## src/rtl/mz_router_stage_pkg.sv

```systemverilog
// Shared definitions for the MAZE router stage: port indices, fault codes,
// packet types, FSM states and packet field offsets.
package maze_pkg;

    localparam logic [2:0] DIR_N = 3'd0;
    localparam logic [2:0] DIR_W = 3'd1;
    localparam logic [2:0] DIR_S = 3'd2;
    localparam logic [2:0] DIR_E = 3'd3;
    localparam logic [2:0] DIR_B = 3'd4;

    typedef enum logic [3:0] {
        NORMAL  = 4'd0,
        N_OF_x  = 4'd1,
        NE_OF_x = 4'd2,
        E_OF_x  = 4'd3,
        SE_OF_x = 4'd4,
        S_OF_x  = 4'd5,
        SW_OF_x = 4'd6,
        W_OF_x  = 4'd7,
        NW_OF_x = 4'd8
    } fault_e;

    typedef enum logic [1:0] {
        PKT_UNI = 2'b00,
        PKT_XMC = 2'b01,
        PKT_YMC = 2'b10,
        PKT_BC  = 2'b11
    } pkt_type_e;

    typedef enum logic [1:0] {
        ST_IDLE,
        ST_ROUTE,
        ST_ISSUE
    } rstate_e;

    // Packet layout, LSB up: data, qos(1), tgt_x, tgt_y, src, type(2)
    function automatic int tgt_x_lsb(int dw);
        return dw + 1;
    endfunction

    function automatic int tgt_y_lsb(int cw, int dw);
        return dw + 1 + cw;
    endfunction

    function automatic int type_lsb(int cw, int dw);
        return dw + 1 + 4 * cw;
    endfunction

endpackage

```

## src/rtl/mz_router_stage_if.sv

```systemverilog
// Input link and allocator-facing signals of one router input port.
interface mz_router_stage_if #(
    parameter int PKT_W = 23
);
    logic             in_valid;
    logic             in_ready;
    logic [PKT_W-1:0] in_pkt;
    logic [2:0]       in_dir;
    logic [4:0]       route_req;
    logic [4:0]       out_gnt;
    logic [PKT_W-1:0] pkt_out;

    modport master (
        output in_valid, in_pkt, in_dir, out_gnt,
        input  in_ready, route_req, pkt_out
    );

    modport slave (
        input  in_valid, in_pkt, in_dir, out_gnt,
        output in_ready, route_req, pkt_out
    );
endinterface

```

## src/rtl/mz_router_stage_fifo.sv

```systemverilog
// Synchronous FIFO holding {arrival dir, packet}; pointers carry a wrap bit
// so full and empty are distinguished without a counter.
module mz_pkt_fifo #(
    parameter int W     = 26,
    parameter int DEPTH = 4
) (
    input  logic         clk,
    input  logic         rst,
    input  logic         push,
    input  logic         pop,
    input  logic [W-1:0] din,
    output logic [W-1:0] dout,
    output logic         full,
    output logic         empty
);
    localparam int AW = $clog2(DEPTH);

    logic [W-1:0] mem_q [DEPTH];
    logic [AW:0]  wr_q, wr_d, rd_q, rd_d;
    logic         do_push, do_pop;

    assign full    = (wr_q[AW] != rd_q[AW]) && (wr_q[AW-1:0] == rd_q[AW-1:0]);
    assign empty   = (wr_q == rd_q);
    assign do_push = push && !full;
    assign do_pop  = pop && !empty;
    assign dout    = mem_q[rd_q[AW-1:0]];

    always_comb begin
        wr_d = wr_q;
        rd_d = rd_q;
        if (do_push) wr_d = wr_q + {{AW{1'b0}}, 1'b1};
        if (do_pop)  rd_d = rd_q + {{AW{1'b0}}, 1'b1};
    end

    always_ff @(posedge clk or posedge rst) begin
        if (rst) begin
            wr_q <= '0;
            rd_q <= '0;
        end else begin
            wr_q <= wr_d;
            rd_q <= rd_d;
        end
    end

    always_ff @(posedge clk) begin
        if (do_push) mem_q[wr_q[AW-1:0]] <= din;
    end
endmodule

```

## src/rtl/mz_router_stage.sv

```systemverilog
// Fault-aware input router stage: FIFO, one-shot route computation per head
// packet, and a multi-hot request held until every destination is granted.
module mz_router_stage
    import maze_pkg::*;
#(
    parameter int MESH_X     = 8,
    parameter int MESH_Y     = 8,
    parameter int COORD_W    = 3,
    parameter int DATA_W     = 8,
    parameter int FIFO_DEPTH = 4,
    parameter int ERR_W      = 16
) (
    input  logic               clk,
    input  logic               rst,
    mz_router_stage_if.slave   bus,
    input  logic [COORD_W-1:0] local_x,
    input  logic [COORD_W-1:0] local_y,
    input  logic [3:0]         fault_register,
    output logic [ERR_W-1:0]   err_cnt
);
    localparam int PKT_W  = 3 + 4 * COORD_W + DATA_W;
    localparam int HW     = PKT_W + 3;
    localparam int TX_LSB = tgt_x_lsb(DATA_W);
    localparam int TY_LSB = tgt_y_lsb(COORD_W, DATA_W);
    localparam int TP_LSB = type_lsb(COORD_W, DATA_W);
    localparam logic [COORD_W-1:0] X_MAX = COORD_W'(MESH_X - 1);
    localparam logic [COORD_W-1:0] Y_MAX = COORD_W'(MESH_Y - 1);

    // Returns {dead_end, mask[B,E,S,W,N]}
    function automatic logic [5:0] route_fn(
        input logic [1:0]         t,
        input logic [COORD_W-1:0] tx, ty, lx, ly,
        input logic [2:0]         d,
        input logic [3:0]         f
    );
        logic [4:0] m;
        logic       dead;
        logic       e_blk, w_blk, n_blk, s_blk;
        m     = '0;
        dead  = 1'b0;
        e_blk = f inside {E_OF_x, NE_OF_x, SE_OF_x};
        w_blk = f inside {W_OF_x, NW_OF_x, SW_OF_x};
        n_blk = f inside {N_OF_x, NW_OF_x, NE_OF_x};
        s_blk = f inside {S_OF_x, SW_OF_x, SE_OF_x};
        case (pkt_type_e'(t))
            PKT_UNI: begin
                if (tx == lx && ty == ly)         m[DIR_B] = 1'b1;
                else if (tx != lx) begin
                    if (tx > lx && !e_blk)        m[DIR_E] = 1'b1;
                    else if (tx < lx && !w_blk)   m[DIR_W] = 1'b1;
                    else if (ty > ly && ly != Y_MAX) m[DIR_N] = 1'b1;
                    else if (ly != '0)            m[DIR_S] = 1'b1;
                end else begin
                    if (ty > ly && !n_blk)        m[DIR_N] = 1'b1;
                    else if (ty < ly && !s_blk)   m[DIR_S] = 1'b1;
                    else if (lx != X_MAX)         m[DIR_E] = 1'b1;
                    else if (lx != '0)            m[DIR_W] = 1'b1;
                end
            end
            PKT_XMC: begin
                if (tx != lx) begin
                    if (tx > lx) m[DIR_E] = 1'b1;
                    else         m[DIR_W] = 1'b1;
                end else begin
                    m[DIR_B] = 1'b1;
                    m[DIR_N] = (d != DIR_N);
                    m[DIR_S] = (d != DIR_S);
                end
            end
            PKT_YMC: begin
                if (ty != ly) begin
                    if (ty > ly) m[DIR_N] = 1'b1;
                    else         m[DIR_S] = 1'b1;
                end else begin
                    m[DIR_B] = 1'b1;
                    m[DIR_E] = (d != DIR_E);
                    m[DIR_W] = (d != DIR_W);
                end
            end
            default: begin
                m[DIR_B] = 1'b1;
                case (d)
                    DIR_B:   m[3:0] = 4'b1111;
                    DIR_W:   begin m[DIR_E] = 1'b1; m[DIR_N] = 1'b1; m[DIR_S] = 1'b1; end
                    DIR_E:   begin m[DIR_W] = 1'b1; m[DIR_N] = 1'b1; m[DIR_S] = 1'b1; end
                    DIR_S:   m[DIR_N] = 1'b1;
                    DIR_N:   m[DIR_S] = 1'b1;
                    default: ;
                endcase
            end
        endcase
        // Never request a port that leaves the mesh
        if (lx == '0)    m[DIR_W] = 1'b0;
        if (lx == X_MAX) m[DIR_E] = 1'b0;
        if (ly == '0)    m[DIR_S] = 1'b0;
        if (ly == Y_MAX) m[DIR_N] = 1'b0;
        if (pkt_type_e'(t) == PKT_UNI && m == '0) begin
            m[DIR_B] = 1'b1;
            dead     = 1'b1;
        end
        return {dead, m};
    endfunction

    rstate_e          state_q, state_d;
    logic [HW-1:0]    hold_q, hold_d, fifo_dout;
    logic [4:0]       req_q, req_d;
    logic [ERR_W-1:0] err_q, err_d;
    logic             fifo_full, fifo_empty, push, pop;
    logic [5:0]       rt;

    assign bus.in_ready  = !fifo_full && !rst;
    assign push          = bus.in_valid && bus.in_ready;
    assign bus.route_req = req_q;
    assign bus.pkt_out   = hold_q[PKT_W-1:0];
    assign err_cnt       = err_q;

    mz_pkt_fifo #(.W(HW), .DEPTH(FIFO_DEPTH)) u_fifo (
        .clk   (clk),
        .rst   (rst),
        .push  (push),
        .pop   (pop),
        .din   ({bus.in_dir, bus.in_pkt}),
        .dout  (fifo_dout),
        .full  (fifo_full),
        .empty (fifo_empty)
    );

    assign rt = route_fn(hold_q[TP_LSB +: 2], hold_q[TX_LSB +: COORD_W],
                         hold_q[TY_LSB +: COORD_W], local_x, local_y,
                         hold_q[PKT_W +: 3], fault_register);

    always_comb begin
        state_d = state_q;
        hold_d  = hold_q;
        req_d   = req_q;
        err_d   = err_q;
        pop     = 1'b0;
        case (state_q)
            ST_IDLE: begin
                if (!fifo_empty) begin
                    pop     = 1'b1;
                    hold_d  = fifo_dout;
                    state_d = ST_ROUTE;
                end
            end
            ST_ROUTE: begin
                req_d = rt[4:0];
                if (rt[5] && err_q != '1) err_d = err_q + 1'b1;
                state_d = ST_ISSUE;
            end
            ST_ISSUE: begin
                req_d = req_q & ~bus.out_gnt;
                if (req_d == '0) begin
                    if (!fifo_empty) begin
                        pop     = 1'b1;
                        hold_d  = fifo_dout;
                        state_d = ST_ROUTE;
                    end else begin
                        state_d = ST_IDLE;
                    end
                end
            end
            default: state_d = ST_IDLE;
        endcase
    end

    always_ff @(posedge clk or posedge rst) begin
        if (rst) begin
            state_q <= ST_IDLE;
            hold_q  <= '0;
            req_q   <= '0;
            err_q   <= '0;
        end else begin
            state_q <= state_d;
            hold_q  <= hold_d;
            req_q   <= req_d;
            err_q   <= err_d;
        end
    end
endmodule
```

## src/flat_wrapper.sv

```systemverilog
// flat-port wrapper written by rule: the top's interface ports become plain ports
module mz_router_stage_flat import maze_pkg::*;
#(
    parameter int MESH_X     = 8,
    parameter int MESH_Y     = 8,
    parameter int COORD_W    = 3,
    parameter int DATA_W     = 8,
    parameter int FIFO_DEPTH = 4,
    parameter int ERR_W      = 16
)
  (clk, rst, local_x, local_y, fault_register, err_cnt, bus_in_valid, bus_in_pkt, bus_in_dir, bus_out_gnt, bus_in_ready, bus_route_req, bus_pkt_out);
  mz_router_stage_if bus_i ();
  input  logic clk;
  input  logic rst;
  input  logic [COORD_W-1:0] local_x;
  input  logic [COORD_W-1:0] local_y;
  input  logic [3:0] fault_register;
  output logic [ERR_W-1:0] err_cnt;
  input wire logic [$bits(bus_i.in_valid)-1:0] bus_in_valid;
  input wire logic [$bits(bus_i.in_pkt)-1:0] bus_in_pkt;
  input wire logic [$bits(bus_i.in_dir)-1:0] bus_in_dir;
  input wire logic [$bits(bus_i.out_gnt)-1:0] bus_out_gnt;
  output wire logic [$bits(bus_i.in_ready)-1:0] bus_in_ready;
  output wire logic [$bits(bus_i.route_req)-1:0] bus_route_req;
  output wire logic [$bits(bus_i.pkt_out)-1:0] bus_pkt_out;
  assign bus_i.in_valid = bus_in_valid;
  assign bus_i.in_pkt = bus_in_pkt;
  assign bus_i.in_dir = bus_in_dir;
  assign bus_i.out_gnt = bus_out_gnt;
  assign bus_in_ready = bus_i.in_ready;
  assign bus_route_req = bus_i.route_req;
  assign bus_pkt_out = bus_i.pkt_out;
  mz_router_stage #(.MESH_X(MESH_X), .MESH_Y(MESH_Y), .COORD_W(COORD_W), .DATA_W(DATA_W), .FIFO_DEPTH(FIFO_DEPTH), .ERR_W(ERR_W)) u_core (.clk(clk), .rst(rst), .bus(bus_i), .local_x(local_x), .local_y(local_y), .fault_register(fault_register), .err_cnt(err_cnt));
endmodule
```

## config.mk

```make
export PLATFORM = ihp-sg13g2
export DESIGN_NAME = mz_router_stage_flat
export DESIGN_NICKNAME = d
export VERILOG_FILES = /design/src/rtl/mz_router_stage_pkg.sv /design/src/rtl/mz_router_stage_if.sv /design/src/rtl/mz_router_stage_fifo.sv /design/src/rtl/mz_router_stage.sv /design/src/flat_wrapper.sv
export SDC_FILE = /design/constraint.sdc
export NUM_CORES = 1
export LEC_CHECK = 0
export BUFFER_PORTS_ARGS = -buffer_cell sg13g2_buf_2
export CAP_MARGIN = 20
export CORE_ASPECT_RATIO = 0.6
export CORE_MARGIN = 18
export CORE_UTILIZATION = 50
export CTS_BUF_LIST = sg13g2_buf_4
export CTS_CLUSTER_DIAMETER = 200
export DETAILED_ROUTE_END_ITERATION = 8
export PLACE_DENSITY_LB_ADDON = 0.3
export SLEW_MARGIN = 20
export SYNTH_ARGS = -nofsm -noshare
export SYNTH_HDL_FRONTEND = slang
export SYNTH_SLANG_ARGS = --single-unit
```

## constraint.sdc

```tcl
create_clock -name clk -period 1.9 [get_ports clk]
set_input_delay 0.095 -clock clk [delete_from_list [all_inputs] [get_ports clk]]
set_output_delay 0.095 -clock clk [all_outputs]
set_load 0.01 [all_outputs]
```

## ihp-sg13g2_excerpts/config.mk

```make
# From ihp-sg13g2/config.mk (excerpt)
# The design's config.mk overrides what is set with ?=.
export DONT_USE_CELLS += \
sg13g2_lgcp_1 \
sg13g2_sighold \
sg13g2_slgcp_1 \
sg13g2_dfrbp_2
export IO_PLACER_V ?= Metal2
export IO_PLACER_H ?= Metal3
export MIN_ROUTING_LAYER    ?= Metal2
export MAX_ROUTING_LAYER    ?= Metal5
```

## ihp-sg13g2_excerpts/tech.lef

```lef
# From ihp-sg13g2/lef/sg13g2_tech.lef (excerpt)
LAYER Metal1
  TYPE ROUTING ;
  DIRECTION HORIZONTAL ;
  PITCH 0.42 ;
  WIDTH 0.16 ;
END Metal1
LAYER Metal2
  TYPE ROUTING ;
  DIRECTION VERTICAL ;
  PITCH 0.48 ;
  WIDTH 0.20 ;
END Metal2
LAYER Metal3
  TYPE ROUTING ;
  DIRECTION HORIZONTAL ;
  PITCH 0.42 ;
  WIDTH 0.20 ;
END Metal3
LAYER Metal4
  TYPE ROUTING ;
  DIRECTION VERTICAL ;
  PITCH 0.48 ;
  WIDTH 0.20 ;
END Metal4
LAYER Metal5
  TYPE ROUTING ;
  DIRECTION HORIZONTAL ;
  PITCH 0.42 ;
  WIDTH 0.20 ;
END Metal5
# From ihp-sg13g2/lef/sg13g2_stdcell.lef (excerpt)
SITE CoreSite
  CLASS CORE ;
  SIZE 0.48 BY 3.78 ;
END CoreSite
```

## ihp-sg13g2_excerpts/setRC.tcl

```tcl
# From ihp-sg13g2/setRC.tcl (excerpt)
# Resistance in kohm and capacitance in pF, per um of wire. Final timing uses extracted values instead.
set_layer_rc -layer Metal2 -resistance 2.53519E-03 -capacitance 1.69121E-04
set_layer_rc -layer Metal3 -resistance 1.54329E-03 -capacitance 1.82832E-04
set_layer_rc -layer Metal4 -resistance 6.31424E-04 -capacitance 1.66454E-04
set_layer_rc -layer Metal5 -resistance 6.84051E-04 -capacitance 8.57431E-05
set_wire_rc -signal -resistance 2.07259E-03 -capacitance 1.73072E-04
set_wire_rc -clock -resistance 2.48603E-03 -capacitance 1.44812E-04
```

## ihp-sg13g2_excerpts/cells.lib

```liberty
/* Excerpt of the cell library that the flow read, with its values unchanged. It holds, for a
   selection of cell families, the type with the most instances after synthesis (run 1). Some cells
   of the worst setup path after synthesis (run 1) are included. Delay tables are given for some
   arcs of that path, cut to the rows and columns near its slews and loads. Of an arc's conditions,
   only those that set its delay on the path are kept. Other cells, attributes and tables are
   omitted. */
/* ihp-sg13g2/lib/sg13g2_stdcell_typ_1p20V_25C.lib */
library (sg13g2_stdcell_typ_1p20V_25C) {
  delay_model : table_lookup;
  capacitive_load_unit (1,pf);
  leakage_power_unit : "1pW";
  time_unit : "1ns";
  voltage_unit : "1V";
  nom_temperature : 25;
  nom_voltage : 1.2;
  operating_conditions (sg13g2_stdcell_typ_1p20V_25C) {
    process : 1;
    temperature : 25;
    voltage : 1.2;
  }
  lu_table_template (TIMING_DELAY_7x7ds1) {
    variable_1 : input_net_transition;
    variable_2 : total_output_net_capacitance;
  }
  cell (sg13g2_a221oi_1) {
    area : 14.5152;
    pin (Y) {
      direction : "output";
      function : "!((A1*A2)+(B1*B2)+C1)";
      timing () {
        related_pin : "B2";
        timing_sense : negative_unate;
        timing_type : combinational;
        when : "(A1 * !A2 * B1 * !C1)";
        cell_rise (TIMING_DELAY_7x7ds1) {
          index_1 ("0.0186, 0.0966");
          index_2 ("0.001, 0.0234, 0.039");
          values ( \
            "0.107336, 0.3069, 0.444153", \
            "0.136267, 0.33759, 0.475176" \
          );
        }
      }
    }
    pin (A1) {
      direction : "input";
      capacitance : 0.00296655;
    }
    pin (A2) {
      direction : "input";
      capacitance : 0.00300247;
    }
    pin (B1) {
      direction : "input";
      capacitance : 0.00292453;
    }
    pin (B2) {
      direction : "input";
      capacitance : 0.00302059;
    }
    pin (C1) {
      direction : "input";
      capacitance : 0.0028559;
    }
  }
  cell (sg13g2_buf_1) {
    area : 7.2576;
    cell_leakage_power : 110.317;
    pin (X) {
      direction : "output";
      function : "A";
    }
    pin (A) {
      direction : "input";
      capacitance : 0.00226339;
    }
  }
  cell (sg13g2_buf_16) {
    area : 45.36;
    pin (X) {
      direction : "output";
      function : "A";
      timing () {
        related_pin : "A";
        timing_sense : positive_unate;
        timing_type : combinational;
        cell_fall (TIMING_DELAY_7x7ds1) {
          index_1 ("0.0186, 0.0966");
          index_2 ("0.001, 0.3744, 0.624");
          values ( \
            "0.0631229, 0.12956, 0.165312", \
            "0.100157, 0.167888, 0.203552" \
          );
        }
      }
    }
    pin (A) {
      direction : "input";
      capacitance : 0.0170499;
    }
  }
  cell (sg13g2_dfrbpq_1) {
    area : 48.9888;
    cell_leakage_power : 510.516;
    pin (Q) {
      direction : "output";
      function : "IQ";
      timing () {
        related_pin : "CLK";
        timing_sense : non_unate;
        timing_type : rising_edge;
        cell_fall (TIMING_DELAY_7x7ds1) {
          index_1 ("0.0186, 0.0966");
          index_2 ("0.001, 0.0234");
          values ( \
            "0.154285, 0.209118", \
            "0.191894, 0.246853" \
          );
        }
      }
    }
    pin (CLK) {
      direction : "input";
      capacitance : 0.00276968;
    }
    pin (D) {
      direction : "input";
      capacitance : 0.00141962;
    }
    pin (RESET_B) {
      direction : "input";
      capacitance : 0.00508666;
    }
    ff (IQ,IQN) {
      clear : "RESET_B'";
      clocked_on : "CLK";
      next_state : "D";
    }
  }
  cell (sg13g2_mux2_1) {
    area : 18.144;
    cell_leakage_power : 246.339;
    pin (X) {
      direction : "output";
      function : "(!S*A0)+(S*A1)";
    }
    pin (A0) {
      direction : "input";
      capacitance : 0.00278055;
    }
    pin (A1) {
      direction : "input";
      capacitance : 0.00288461;
    }
    pin (S) {
      direction : "input";
      capacitance : 0.00505031;
    }
  }
  cell (sg13g2_nand3b_1) {
    area : 12.7008;
    pin (Y) {
      direction : "output";
      function : "!(!A_N*B*C)";
      timing () {
        related_pin : "A_N";
        timing_sense : positive_unate;
        timing_type : combinational;
        cell_fall (TIMING_DELAY_7x7ds1) {
          index_1 ("0.0186, 0.0966");
          index_2 ("0.001, 0.0234");
          values ( \
            "0.0761481, 0.214057", \
            "0.107709, 0.245637" \
          );
        }
      }
    }
    pin (A_N) {
      direction : "input";
      capacitance : 0.00222256;
    }
    pin (B) {
      direction : "input";
      capacitance : 0.00297309;
    }
    pin (C) {
      direction : "input";
      capacitance : 0.00298984;
    }
  }
  cell (sg13g2_nor2b_1) {
    area : 9.072;
    cell_leakage_power : 130.258;
    pin (Y) {
      direction : "output";
      function : "!(A+!B_N)";
    }
    pin (A) {
      direction : "input";
      capacitance : 0.00292348;
    }
    pin (B_N) {
      direction : "input";
      capacitance : 0.00226593;
    }
  }
  cell (sg13g2_o21ai_1) {
    area : 9.072;
    pin (Y) {
      direction : "output";
      function : "!((A1+A2)*B1)";
      timing () {
        related_pin : "B1";
        timing_sense : negative_unate;
        timing_type : combinational;
        when : "(!A1 * A2)";
        cell_fall (TIMING_DELAY_7x7ds1) {
          index_1 ("0.174, 0.3294");
          index_2 ("0.001, 0.0234, 0.039");
          values ( \
            "0.0623565, 0.198658, 0.268314", \
            "0.0764785, 0.250706, 0.332275" \
          );
        }
      }
    }
    pin (A1) {
      direction : "input";
      capacitance : 0.00337155;
    }
    pin (A2) {
      direction : "input";
      capacitance : 0.0033406;
    }
    pin (B1) {
      direction : "input";
      capacitance : 0.00320963;
    }
  }
  cell (sg13g2_or2_1) {
    area : 9.072;
    pin (X) {
      direction : "output";
      function : "(A+B)";
      timing () {
        related_pin : "B";
        timing_sense : positive_unate;
        timing_type : combinational;
        cell_fall (TIMING_DELAY_7x7ds1) {
          index_1 ("0.0186, 0.0966");
          index_2 ("0.001, 0.0234");
          values ( \
            "0.0860163, 0.150795", \
            "0.117977, 0.183621" \
          );
        }
      }
    }
    pin (A) {
      direction : "input";
      capacitance : 0.00246875;
    }
    pin (B) {
      direction : "input";
      capacitance : 0.00229712;
    }
  }
  cell (sg13g2_xor2_1) {
    area : 14.5152;
    pin (X) {
      direction : "output";
      function : "(A^B)";
      timing () {
        related_pin : "A";
        timing_sense : positive_unate;
        timing_type : combinational;
        when : "!B";
        cell_fall (TIMING_DELAY_7x7ds1) {
          index_1 ("0.0186, 0.0966");
          index_2 ("0.001, 0.0234");
          values ( \
            "0.0876569, 0.14919", \
            "0.116582, 0.179129" \
          );
        }
      }
    }
    pin (A) {
      direction : "input";
      capacitance : 0.00574527;
    }
    pin (B) {
      direction : "input";
      capacitance : 0.00513561;
    }
  }
}
```

; ---- Word-level counts from Yosys, hierarchy flattened
; Memory sizes are Yosys's and may differ from the RTL's.
; Cells that the tools add are included.
[op_classes]
add_sub_neg = 3
n_lt_le_gt_ge = 4
n_eq_ne = 33
mux = 56
bitwise_logic = 2
n_reduce_logical = 43
[op_table]
columns = cell, n
row1 = $mux 26, 2
row2 = $pmux 26 s2, 1
row3 = $mux 1, 42
row4 = $reduce_bool 3->1, 7
row5 = $add 16x1->16 const B, 1
row6 = $eq 4x3->1 const B, 4
row7 = $ne 16x16->1 const B, 1
row8 = $pmux 5 s3, 1
row9 = $logic_and 1x1->1, 13
row10 = $logic_not 5->1, 2
row11 = $pmux 5 s2, 1
row12 = $eq 3x3->1, 3
row13 = $eq 3x3->1 const B, 3
row14 = $logic_not 3->1, 3
row15 = $eq 4x2->1 const B, 2
row16 = $mux 4, 2
row17 = $reduce_or 4->1, 2
row18 = $logic_not 1->1, 7
row19 = $add 3x1->3 const B, 2
row20 = $eq 3x2->1 const B, 2
row21 = $gt 3x3->1, 2
row22 = $lt 3x3->1, 2
row23 = $mux 2, 3
row24 = $mux 3, 2
row25 = 21 further kinds, 31
[word_totals]
regBits = 55
ram_bits = 104
input_bits = 44
output_inout_bits = 45
elab_cells = 148
n_memories = 1
[memory_table]
columns = memory, depth, word_bits, rd, rd_clocked_by_memory_dff, wr, line
row1 = u_core.u_fifo.mem_q, 4, 26, 1, 0, 1, mz_router_stage_fifo.sv:18  ; logic [W-1:0] mem_q [DEPTH];

; ---- Longest topological paths before layout
; Gate-level depths: netlist (run 1).
[depth]
word_depth = 15
mapped_depth = 11

; ---- Cells and area by module
; Synthesis (run 1) repeated with hierarchy kept, for this count alone.
[hier_totals]
hier_cells = 614
hier_area_um2 = 14449.7
[modules_own_cells]
columns = mod, instances, cells_each, area_each_um2
row1 = mz_pkt_fifo, 1, 292, 8948.6
row2 = mz_router_stage, 1, 322, 5501.1

; ---- Worst setup path after synthesis (run 1)
; OpenSTA, ideal clock, no wires.
[synth_path]
path_kind = register to register
from = reg u_core.hold_q[9]
to = reg u_core.err_q[6], in the netlist u_core.err_cnt[6]
t_arrival_ps = 1426
t_required_ps = 1776
setup_slack_ps = 350
stages_incl_launch_ff = 11
synth_period_minus_slack_ps = 1550
path_cell_list = dfrbpq_1 > xor2_1 > nor4_2 > o21ai_1 > or2_1 > a221oi_1 > nand4_1 > buf_4 > buf_16 > nand3b_1 > xnor2_1
[synth_via]
elab_chain_cells = 13
word_cells_on_any_way = 32
cone_classes = order compare (2) / eq/ne (2) / mux (21) / reduce/logical (7)
[synth_lines]
columns = item, line
row1 = from (decl), mz_router_stage.sv:105  ; logic [HW-1:0] hold_q, hold_d, fifo_dout;
row2 = from (signal assigned), mz_router_stage.sv:175  ; hold_q <= hold_d;
row3 = $lt 3x3->1, mz_router_stage.sv:50  ; else if (tx < lx && !w_blk) m[DIR_W] = 1'b1;
row4 = $logic_and 1x1->1, mz_router_stage.sv:50
row5 = $mux 1, mz_router_stage.sv:50
row6 = $mux 3, mz_router_stage.sv:49  ; if (tx > lx && !e_blk) m[DIR_E] = 1'b1;
row7 = $mux 4, mz_router_stage.sv:48  ; else if (tx != lx) begin
row8 = $mux 4, mz_router_stage.sv:47  ; if (tx == lx && ty == ly) m[DIR_B] = 1'b1;
row9 = $pmux 5 s3 *, mz_router_stage.sv:45  ; case (pkt_type_e'(t))
row10 = $mux 1 (on tied branches), "mz_router_stage.sv:96, mz_router_stage.sv:93, mz_router_stage.sv:95"
row11 = $logic_not 5->1 *, mz_router_stage.sv:97  ; if (pkt_type_e'(t) == PKT_UNI && m == '0) begin
row12 = $logic_and 1x1->1 *, mz_router_stage.sv:97
row13 = $mux 1 *, mz_router_stage.sv:97
row14 = $logic_and 1x1->1 *, mz_router_stage.sv:148  ; if (rt[5] && err_q != '1) err_d = err_q + 1'b1;
row15 = $reduce_and 2->1 (no line) *, n/a
row16 = to (signal assigned), mz_router_stage.sv:177  ; err_q <= err_d;
row17 = to (decl), mz_router_stage.sv:107  ; logic [ERR_W-1:0] err_q, err_d;
; Mark *: on every way between the ends. The rest lies on a longest branch, timed or not.
; A chain may end at the register's enable or synchronous reset.

; ---- Worst setup path after layout (run 1)
[layout_path]
from = reg u_core.hold_q[13]
to = reg u_core.err_q[14], in the netlist u_core.err_cnt[14]
[layout_via]
elab_chain_cells = 14
word_cells_on_any_way = 37
cone_classes = order compare (2) / eq/ne (2) / mux (25) / reduce/logical (8)
[layout_lines]
columns = item, line
row1 = $gt 3x3->1, "mz_router_stage.sv:51, mz_router_stage.sv:54, mz_router_stage.sv:72"
row2 = $logic_and 1x1->1, mz_router_stage.sv:51  ; else if (ty > ly && ly != Y_MAX) m[DIR_N] = 1'b1;
row3 = $mux 1, mz_router_stage.sv:51
row4 = $mux 1, mz_router_stage.sv:50
row5 = $mux 3, mz_router_stage.sv:49
row6 = $mux 4, mz_router_stage.sv:48
row7 = $mux 4, mz_router_stage.sv:47
row8 = $pmux 5 s3 *, mz_router_stage.sv:45
row9 = $mux 1 (on tied branches), "mz_router_stage.sv:96, mz_router_stage.sv:95"
row10 = $logic_not 5->1 *, mz_router_stage.sv:97
row11 = $logic_and 1x1->1 *, mz_router_stage.sv:97
row12 = $mux 1 *, mz_router_stage.sv:97
row13 = $logic_and 1x1->1 *, mz_router_stage.sv:148
row14 = $reduce_and 2->1 (no line) *, n/a
; Marks and branches as above.

; ---- Cells and area after synthesis (run 1), for the excerpt's cell types
[synth_cells_by_type]
columns = lib_cell, n, area_um2
row1 = dfrbpq_1, 159, 7789.2
row2 = mux2_1, 133, 2413.2
row3 = buf_1, 44, 319.3
row4 = nor2b_1, 19, 172.4
row5 = o21ai_1, 19, 172.4
row6 = xor2_1, 16, 232.2
row7 = a221oi_1, 8, 116.1
row8 = nand3b_1, 4, 50.8
row9 = buf_16, 1, 45.4
row10 = or2_1, 1, 9.1
row11 = types not in the excerpt (29), 194, 2679.7
row12 = total, 598, 13999.7

; ---- Cell delays on the worst setup path before layout (run 1)
; OpenSTA, ideal clock, no wires.
[synth_path_start]
path_kind = register to register
launch_clock_arrival_ns = 0.0000
[synth_path_arcs]
columns = lib_cell, arc, edge_in_out, input_transition_ns, output_load_pF, cell_delay_ns, t_out_ns
row1 = dfrbpq_1, CLK to Q, rise to fall, 0.0000, 0.0192, 0.1898, 0.1898
row2 = xor2_1, A to X, fall to fall, 0.0666, 0.0088, 0.1272, 0.3171
row3 = nor4_2, A to Y, fall to rise, 0.0766, 0.0176, 0.2300, 0.5470
row4 = o21ai_1, B1 to Y, rise to fall, 0.2083, 0.0051, 0.0919, 0.6389
row5 = or2_1, B to X, fall to fall, 0.0738, 0.0030, 0.1144, 0.7533
row6 = a221oi_1, B2 to Y, fall to rise, 0.0289, 0.0031, 0.1301, 0.8833
row7 = nand4_1, D to Y, rise to fall, 0.1091, 0.0036, 0.1324, 1.0157
row8 = buf_4, A to X, fall to fall, 0.0874, 0.0442, 0.1258, 1.1415
row9 = buf_16, A to X, fall to fall, 0.0494, 0.0399, 0.0847, 1.2262
row10 = nand3b_1, A_N to Y, fall to fall, 0.0244, 0.0051, 0.1036, 1.3298
row11 = xnor2_1, B to Y, fall to fall, 0.0746, 0.0014, 0.0967, 1.4265
[synth_capture]
t_arrival_ns = 1.4265
t_required_ns = 1.7763
setup_slack_ns = 0.3498

==> run summary, run 1 <==
Commonest non-fill, non-tap cell in the layout: dfrbpq_1
CTS Buffer Depth: 3
1st-iter DRT viols: 238
Worst setup EP type: flip-flop
Gpl congestion: 0.480
H-tree levels: 5
CP max-delay cell: a221oi_1
Final min period: 1790 ps
Slew headroom: 85.6%
Clock slew at reported path FFs: 40 ps
Chip width: 252 um
Dpl hpwl: 18600 um
CP Launch Type: flip-flop
Mapped Area: 14000 sq um
Leak Pwr: 798 nW
Yosys reg bits: 159
Status: finished with violations
Max Fclk: 560 MHz
Largest net degree at the start of global routing: 17
DR WL/cell: 28.2 um
Final setup violation count: 0
CP required: 2170 ps
Residual DRC: 0
# IOs: 89
Cell mode on critical path: a221oi_1
Row cnt: 34
Grt ovf: 0
Clock Skew: 11.4 ps
Finished Core Util: 60.4%
Most frequent cells in the layout: dfrbpq_1 (156), mux2_1 (133), tiehi (104)
Via count: 5209
Crit path largest cell delay: 290 ps
Failing checks: max-fanout violations
CTS Buf Count: 49
Hold Violations, Final: 0
Syn Area/Cell: 23.4 sq um
Setup repair after global routing missed its margin: no
N_taps: 0
Final wirelength: 24500 um
Core ar.: 27700 sq um
Pins Over Slew Limit: 0
Nets@finish: 914
CTS tree: built
Sequential share of the synthesized area: 55.6%
Die H: 166 um
Detailed-route vias per instance: 5.99
Tcrit/Tclk final: 94.0%
Die Area: 41700 sq um
First-pass GRT wire length: 38600 um
HP Class: in -> reg
Starting density of the core: 50.5%
Pins over their fanout limit: 1
Crit-path max FO: 5
Post-route setup TNS: 0 ps
Vias in the first global route: 5679
Pwr Density: 801 nW/um^2
Initial antenna violation count: 0
Port bufs: 88
Peak VDD IR: 12300 uV
Clock latency on the worst-skew pair: 380 ps
Cell variety after synth: 39
Cell breakdown of the critical path: nand2b_2 -> a221oi_1 -> or4_2 -> o21ai_1 -> a221oi_1 -> nand4_1 -> buf_2 -> buf_1 -> nor3_2 -> mux2_1
Share of the synthesized area in the top cell type: 55.6%
Cells after Synth: 598
Max Cap Viol: 0
Antenna Cells: 0
Drt first pass iters: 4
Share of post-route cells with drive strength above 1: 19.4%
Leading cell types by total area after synthesis: dfrbpq_1 (56%), mux2_1 (17%), mux4_1 (7.1%)
Setup CP Type: reg -> reg
Clock root cell: buf_4
Synth area leader: dfrbpq_1
Synthesis Warnings: 1
Worst path arrival time: 2050 ps
Clk sinks: 159
Final ANT Viol Nets: 0
Synth-to-layout area growth: 19.5%
Total track usage: 7.82%
Measured slew at the worst slew-check pin: 360 ps
## per-stage QoR
stage	cells	total power, mW	setup WS, ps	area (sq um)	hold slack, ps
2_1_floorplan	701	10.6	350	14700	177
3_3_place_gp	779	11.4	107	15400	253
3_5_place_dp	779	11.6	19.8	15400	256
4_1_cts	861	13.4	0.0204	16700	16.9
5_1_grt	869	14.1	2.19	16700	41.0
6_report	869	13.4	114	16700	26.1
## sequential cells by signal (all words and copies together), names as in the netlist
| register | cells |
|---|---|
| u_core.bus.route_req | 5 |
| u_core.err_cnt | 16 |
| u_core.hold_q | 26 |
| u_core.state_q | 2 |
| u_core.u_fifo.mem_q | 104 |
| u_core.u_fifo.rd_q | 3 |
| u_core.u_fifo.wr_q | 3 |
## final timing paths
check	from	to	slack, ps	cells after the start
max	u_core.hold_q[13]	u_core.err_cnt[14]	110	10
min	rst	u_core.u_fifo.wr_q[0]	30	4
max reg2reg	u_core.hold_q[13]	u_core.err_cnt[14]	110	10
min reg2reg	u_core.err_cnt[12]	u_core.err_cnt[12]	280	1
max in group asynchronous	rst	u_core.hold_q[17]	1300	4
min in group asynchronous	rst	u_core.hold_q[18]	120	2
## routing by layer
| layer | up-vias | routed length (um) | GRT usage, % |
|---|---|---|---|
| Metal5 | - | 7 | 0 |
| Metal3 | 81 | 11000 | 12.7 |
| Metal1 | 2715 | - | - |
| Metal4 | 2 | 392 | 0 |
| Metal2 | 2411 | 13100 | 19.3 |
## Yosys cell counts
cell,n
or2_1,1
tiehi,1
nand2b_1,11
buf_4,3
or4_1,1
and2_1,4
nor2b_2,1
o21ai_1,19
xor2_1,16
mux2_1,133
nor3_1,9
or3_2,2
a22oi_1,5
xnor2_1,13
nor4_2,4
inv_2,2
nand2b_2,1
nor4_1,4
nor2_1,16
or3_1,1
mux4_1,26
inv_1,17
nand3_1,11
and4_1,1
nand3b_1,4
buf_8,1
and3_1,3
or4_2,1
nor2b_1,19
buf_16,1
nand2_1,17
a221oi_1,8
buf_2,11
nand4_1,7
buf_1,44
a21oi_1,10
nor3_2,5
a21o_1,6
dfrbpq_1,159
## cells by family (layout without fill, tap and decap cells)
logic type	Yosys count	count (layout)	share of synthesized area [%]
AND/OR/NAND/NOR	123	123	8.79
flip-flops	159	159	55.6
multiplexers	159	159	24.3
buffers and inverters	79	247	4.56
XOR/XNOR	29	29	3.01
other	1	104	0.0518
AO/OA/AOI/OAI	48	48	3.64
## power breakdown
group	internal (mW)	switching (mW)	total, mW
clock	0.943	0.828	1.77
combinational	2.51	1.71	4.23
sequential	6.73	0.667	7.40
## area by class of cell
| class | instances | area (sq um) |
|---|---|---|
| Fill cell | 1356 | 11000 |
| Multi-Input combinational cell | 359 | 5580 |
| Tie cell | 104 | 755 |
| Clock buffer | 49 | 711 |
| Sequential cell | 159 | 7790 |
| Timing Repair Buffer | 178 | 1780 |
| Inverter | 19 | 107 |
| Clock inverter | 1 | 5.44 |
## critical path: cells and delay by family (launching register included)
kind                   cells  cell delay [ps]
buffers and inverters      2              230
AO/OA/AOI/OAI              3              530
AND/OR/NAND/NOR            4              520
multiplexers               1              180
flip-flops                 1              210
## what timing repair did
action | CTS | global route
gates resized for setup | 0 | 4
hold buffers | 32 | 0
setup buffers | 0 | 8
hold endpoints to repair | 110 | 0
endpoints found under the setup margin | 0 | 17
(Power assumes the default switching activity.)
==> run 2: changes to the inputs <==
ABC_AREA = 1   (was default)
clock period = 2.25 ns   (was 1.9 ns; I/O delays follow)
==> run 2 against run 1 <==
Net effect:
- the run still ends with max-fanout violations unresolved
- via count increased by 26%
- design area grew 1.2%
- cell count increased by 35%
- sequential cell count unchanged
- area after synthesis is 1.3% higher
- combinational power is 26% lower
- critical path type unchanged
- largest cell class unchanged
==> run summary, run 2 <==
Ys flop type: dfrbpq_1
Final min period: 2000 ps (+210 ps)
Switch share: 28.6% (+4.7 points)
Post-route setup TNS: 0 ps (unchanged)
Share of the synthesized area in the top cell type: 54.9% (-0.71 points)
Nets@finish: 1222 (+34%)
Die Area: 42200 sq um (+1.1%)
Pint: 7.55 mW (-26%)
Share of post-route cells with drive strength above 1: 14.9% (-4.6 points)
Leak Pwr: 768 nW (-3.7%)
Reg-to-Reg Start: u_core.err_cnt[0]
Setup Buffers After CTS: 0 (unchanged)
Largest net degree at the start of global routing: 17 (unchanged)
CP required: 2520 ps (+350 ps)
Final ANT Viol Nets: 0 (unchanged)
Final setup violation count: 0 (unchanged)
Commonest non-fill, non-tap cell in the layout: nand2_1
Slew headroom: 85.4% (-0.26 points)
Mapped Area: 14200 sq um (+1.3%)
Finished Core Util: 60.7% (+0.34 points)
Dpl hpwl: 20600 um (+11%)
FF-to-FF path depth: 11 (+1)
Chip width: 253 um (+0.55%)
Flop pwr share: 56.0% (+0.8 points)
Detailed-route vias per instance: 5.58 (-6.8%)
Worst setup EP type: flip-flop
Clock share of power: 14.3% (+1.1 points)
Syn Area/Cell: 15.8 sq um (-33%)
Total track usage: 8.53% (+0.71 points)
Simple-Gate Fraction of Synth Area: 20.0% (+11 points)
1st-iter DRT viols: 249 (+4.6%)
Clk sinks: 159 (unchanged)
Drt first pass iters: 4 (unchanged)
First-pass GRT wire length: 43400 um (+12%)
Residual DRC: 0 (unchanged)
Leading cell types by total area after synthesis: dfrbpq_1 (55%), o21ai_1 (9.7%), nand2_1 (9.3%)
Measured slew at the worst slew-check pin: 367 ps (+6.42 ps)
Final wirelength: 27000 um (+10%)
Row cnt: 34 (unchanged)
HP Class: in -> reg
Max Fclk: 501 MHz (-11%)
CP Launch Type: flip-flop
Hold Violations, Final: 0 (unchanged)
N_taps: 0 (unchanged)
Comb pwr share: 29.7% (-1.8 points)
Initial antenna violation count: 0 (unchanged)
Synth-to-layout area growth: 19.4% (about the same)
Sw power: 3.03 mW (-5.4%)
CTS Buffer Depth: 3 (unchanged)
Synthesis Warnings: 1 (unchanged)
Setup repair after global routing missed its margin: no
Starting density of the core: 50.9% (+0.32 points)
Antenna Cells: 0 (unchanged)
Post_cts resized: 0 (unchanged)
Pins Over Slew Limit: 0 (unchanged)
Setup CP Type: reg -> reg
Status: finished with violations
Crit-path max FO: 8 (+3)
# IOs: 89 (unchanged)
Pins over their fanout limit: 1 (unchanged)
Grt ovf: 0 (unchanged)
Port bufs: 88 (unchanged)
Crit path launch: u_core.err_cnt[0]
Compound-cell area share of the yosys netlist: 14.5% (+11 points)
RR Endpoint: u_core.err_cnt[5]
Via count: 6572 (+26%)
Pwr Density: 625 nW/um^2 (-22%)
DR WL/cell: 23.0 um (-19%)
Top-count cell post-synth: nand2_1
Hold WS: 45.6 ps (+19.5 ps)
Die H: 166 um (+0.50%)
Peak VDD IR: 12800 uV (+4.4%)
Synth area leader: dfrbpq_1
CTS tree: built
Mux contribution to synthesized area: 1.28% (-23 points)
Gpl congestion: 0.476 (-0.94%)
Core ar.: 27900 sq um (+0.67%)
Power consumption: 10.6 mW (-21%)
Clock Skew: 13.0 ps (+1.61 ps)
Sequential share of the synthesized area: 54.9% (-0.71 points)
Vias in the first global route: 6910 (+22%)
Worst path arrival time: 2260 ps (+210 ps)
R2R Setup Slk: 250 ps (+140 ps)
CTS Buf Count: 49 (unchanged)
Worst Setup EP: u_core.err_cnt[5]
Yosys reg bits: 159 (unchanged)
Max FFs per register: 104 (unchanged)
Clock latency on the worst-skew pair: 390 ps (about the same)
Clock root cell: buf_4
H-tree levels: 5 (unchanged)
Failing checks: max-fanout violations
Largest family of logic cells by synthesized area: simple AND/OR/NAND/NOR gates
Max Cap Viol: 0 (unchanged)
Tcrit/Tclk final: 88.7% (-5.3 points)
Synth cell count leaders: nand2_1 (181), dfrbpq_1 (159), o21ai_1 (151)
Post-synthesis xor/xnor area fraction: 2.05% (-0.96 points)
Most frequent cells in the layout: nand2_1 (181), dfrbpq_1 (159), o21ai_1 (151)
Cell variety after synth: 28 (-28%)
Cells after Synth: 899 (+50%)
Clock slew at reported path FFs: 40 ps (about the same)
==> run 2: cell types whose count changed in the layout (fill, tap and decap cells not counted), moves of 26 or more <==
cell	before	now
nor2_1	16	42
nand2_1	17	181
inv_1	18	74
o21ai_1	19	151
mux2_1	133	10
mux4_1	26	0
==> run 2: timing repair <==
item / in CTS / in global routing
endpoints found under the setup margin: 0 / 0
hold endpoints to repair: 104 / 1
hold buffers: 31 / 1
==> run 2: through the flow <==
| stage | setup WS, ps | cells | cell area [sq um] |
|---|---|---|---|
| final | 254 | 1177 | 16900 |
| after global routing | 27.3 | 1177 | 16900 |
| after CTS | 260 | 1176 | 16900 |
| after detailed placement | 272 | 1095 | 15700 |
| after global placement | 313 | 1095 | 15700 |
| after floorplan | 618 | 1002 | 14900 |
==> run 2: worst max-delay path: stages (launching register included) <==
cell and delay (ps):
dfrbpq_1 240, nand2_2 90, nor3_2 130, nand4_1 240
nor3_2 190, nand4_1 230, nor3_2 140, nand3_1 120
buf_1 160, buf_1 170, nand4_1 100, nand2_2 50
==> run 2: power groups by stage <==
stage / Clock (mW) / Combinational, mW / Sequential (mW)
2_1_floorplan: 0 / 2.31 / 5.82
3_3_place_gp: 0 / 3.02 / 5.95
3_5_place_dp: 0 / 3.08 / 5.98
4_1_cts: 1.53 / 3.14 / 5.93
5_1_grt: 1.65 / 3.55 / 6.02
6_report: 1.51 / 3.14 / 5.93
==> run 2: worst min path at each step <==
stage | cells after the start | slack (ps) | start | end
2_1_floorplan | 2 | 260 | bus_in_valid | u_core.u_fifo.wr_q[0]
5_1_grt | 4 | 30 | rst | u_core.u_fifo.wr_q[0]
4_1_cts | 4 | 6 | bus_out_gnt[2] | u_core.bus.route_req[2]
3_3_place_gp | 2 | 270 | u_core.u_fifo.mem_q[0][23] | u_core.u_fifo.mem_q[0][23]
3_5_place_dp | 1 | 280 | u_core.u_fifo.rd_q[2] | u_core.u_fifo.rd_q[2]
6_report | 4 | 50 | rst | u_core.u_fifo.wr_q[0]
==> run 2: area by class of cell <==
cell class,instances,area (sq um)
timing repair buffer,198,1900
clock inverter,1,5.44
inverter,75,412
fill,1515,10900
tie,104,755
clock buffer,49,711
sequential,159,7790
multi-input combinational,591,5360
==> run 2: cell families after synthesis <==
group / Yosys count
XOR/XNOR: 20
AND/OR/NAND/NOR: 346
multiplexers: 10
AO/OA/AOI/OAI: 215
flip-flops: 159
other: 1
buffers and inverters: 148
==> run 2: layer usage <==
layer | wire, um | track usage (%)
Metal5 | 0 | 0
Metal4 | 586 | 0.0413
Metal3 | 12500 | 14.3
Metal2 | 13900 | 20.4
==> run 3: changes to the inputs <==
ABC_AREA = 0   (was 1)
CTS_BUF_LIST = sg13g2_buf_8   (was sg13g2_buf_4)
==> run 3 against run 2 <==
Net effect:
- the run still ends with max-fanout violations unresolved
- count of clock-buffer cells in the layout unchanged
- global-route usage down 0.78 points
- core utilization down 0.77 points
- total power up 15%
- sequential cell count unchanged
- critical path depth down 1
==> run summary, run 3 (synthesis results as in run 1) <==
Max Cap Viol: 0 (unchanged)
Filler cells: 1346 (-11%)
Pins over their fanout limit: 1 (unchanged)
Leak Pwr: 814 nW (+6.0%)
Grt ovf: 0 (unchanged)
Hold_sp: bus_in_pkt[1]
FF-to-FF path depth: 10 (-1)
H-tree levels: 5 (unchanged)
Clock Skew: 8.22 ps (-4.82 ps)
Detailed-route vias per instance: 6.00 (+7.5%)
# IOs: 89 (unchanged)
Die H: 166 um (-0.50%)
Status: finished with violations
Nets@finish: 876 (-28%)
Share of post-route cells with drive strength above 1: 19.0% (+4.1 points)
Post-route setup TNS: 0 ps (unchanged)
Final min period: 1940 ps (-58.2 ps)
Pins Over Slew Limit: 0 (unchanged)
First-pass GRT wire length: 38400 um (-12%)
Max Fclk: 516 MHz (+3.0%)
Pwr Density: 731 nW/um^2 (+17%)
Crit path launch: u_core.hold_q[12]
Initial antenna violation count: 0 (unchanged)
Tcrit/Tclk final: 86.1% (-2.6 points)
CP Launch Type: flip-flop
Crit path max-delay family: simple AND/OR/NAND/NOR gates
Dpl hpwl: 18700 um (-9.2%)
Core ar.: 27700 sq um (-0.66%)
CP max-delay cell: nor4_1
Total track usage: 7.75% (-0.78 points)
WP buf/inv: 2 (unchanged)
1st-iter DRT viols: 217 (-13%)
Synth-to-layout area growth: 18.7%
CTS Buffer Depth: 3 (unchanged)
Crit path largest cell delay: 380 ps (+140 ps)
DR WL/cell: 29.3 um (+27%)
Starting density of the core: 50.5% (-0.32 points)
Most frequent cells in the layout: dfrbpq_1 (159), mux2_1 (133), tiehi (104)
Row cnt: 34 (unchanged)
Clk sinks: 159 (unchanged)
Gpl congestion: 0.484 (+1.6%)
Final setup violation count: 0 (unchanged)
N_taps: 0 (unchanged)
Drt first pass iters: 4 (unchanged)
RR Endpoint: u_core.err_cnt[4]
Commonest non-fill, non-tap cell in the layout: dfrbpq_1
Measured slew at the worst slew-check pin: 430 ps (+62.8 ps)
Largest net degree at the start of global routing: 17 (unchanged)
Chip width: 252 um (-0.55%)
Finished Core Util: 60.0% (-0.77 points)
HP Class: in -> reg
Clock latency on the worst-skew pair: 300 ps (-90 ps)
R2R Setup Slk: 310 ps (+60 ps)
Vias in the first global route: 5465 (-21%)
Worst setup EP type: flip-flop
Peak VDD IR: 5840 uV (-55%)
Clock root cell: buf_8
Hold Violations, Final: 0 (unchanged)
Worst path arrival time: 2110 ps (-150 ps)
CP required: 2420 ps (-100 ps)
Top Metal Used: Metal4
Post_cts resized: 0 (unchanged)
Slew headroom: 82.9% (-2.5 points)
Setup CP Type: reg -> reg
Max FFs per register: 104 (unchanged)
Hold Path Sink: u_core.u_fifo.mem_q[1][1]
Antenna Cells: 0 (unchanged)
Port bufs: 88 (unchanged)
Final ANT Viol Nets: 0 (unchanged)
CTS tree: built
Routed wl Metal3: 11100 um (-12%)
Hold path depth: 2 (-2)
Reg-to-Reg Start: u_core.hold_q[12]
Residual DRC: 0 (unchanged)
Routed wl Metal4: 353 um (-40%)
Clock slew at reported path FFs: 30 ps (about the same)
Via count: 4986 (-24%)
Crit-path max FO: 7 (-1)
Die Area: 41700 sq um (-1.0%)
Setup repair after global routing missed its margin: no
CTS Buf Count: 49 (unchanged)
Final wirelength: 24300 um (-10%)
Cell breakdown of the critical path: xor2_1 -> nor4_1 -> a21oi_1 -> nor2b_1 -> o21ai_1 -> nand4_1 -> buf_1 -> buf_1 -> nor4_2 -> xor2_1
Failing checks: max-fanout violations
WL Metal2: 12900 um (-7.3%)
run 3: power by group:
group          total, mW  internal, mW  switching, mW
logic               3.45          2.04           1.40
clock network       2.42          1.59          0.831
registers           6.28          5.70          0.579
run 3: routing by layer:
| metal | GRT usage (%) | vias to the layer above |
|---|---|---|
| Metal1 | - | 2641 |
| Metal2 | 19.0 | 2276 |
| Metal3 | 12.7 | 69 |
| Metal4 | 0 | 0 |
| Metal5 | 0 | - |
run 3: worst max path at each step:
stage,end,slack [ps],cells after the start
6_report,u_core.err_cnt[4],310,10
5_1_grt,u_core.err_cnt[5],130,10
4_1_cts,u_core.err_cnt[4],330,10
3_5_place_dp,u_core.err_cnt[4],340,11
3_3_place_gp,u_core.err_cnt[9],400,10
2_1_floorplan,u_core.err_cnt[6],700,10
run 3: what timing repair did:
action	in CTS	in global routing
setup buffers	0	0
endpoints found under the setup margin	0	0
hold buffers	1	4
endpoints found under the hold margin	1	6
run 3: stage by stage:
stage               cells  power (mW)  setup WS [ps]  hold WS (ps)  instance area [sq um]
floorplan             701        8.97            700           195                  14700
global placement      776        9.63            399           270                  15400
detailed placement    776        9.76            338           277                  15400
CTS                   827        12.2            334          9.84                  16500
global route          831        12.7            126          1.15                  16600
finish                831        12.1            312          32.1                  16600
run 3: final cells by class:
type	count	area, sq um	share of cell area, %
sequential	159	7790	46.9
multi-input combinational	359	5560	33.5
timing repair buffer	140	1240	7.44
clock buffer	49	1160	6.96
tie	104	755	4.54
inverter	19	107	0.644
clock inverter	1	5.44	0.0328
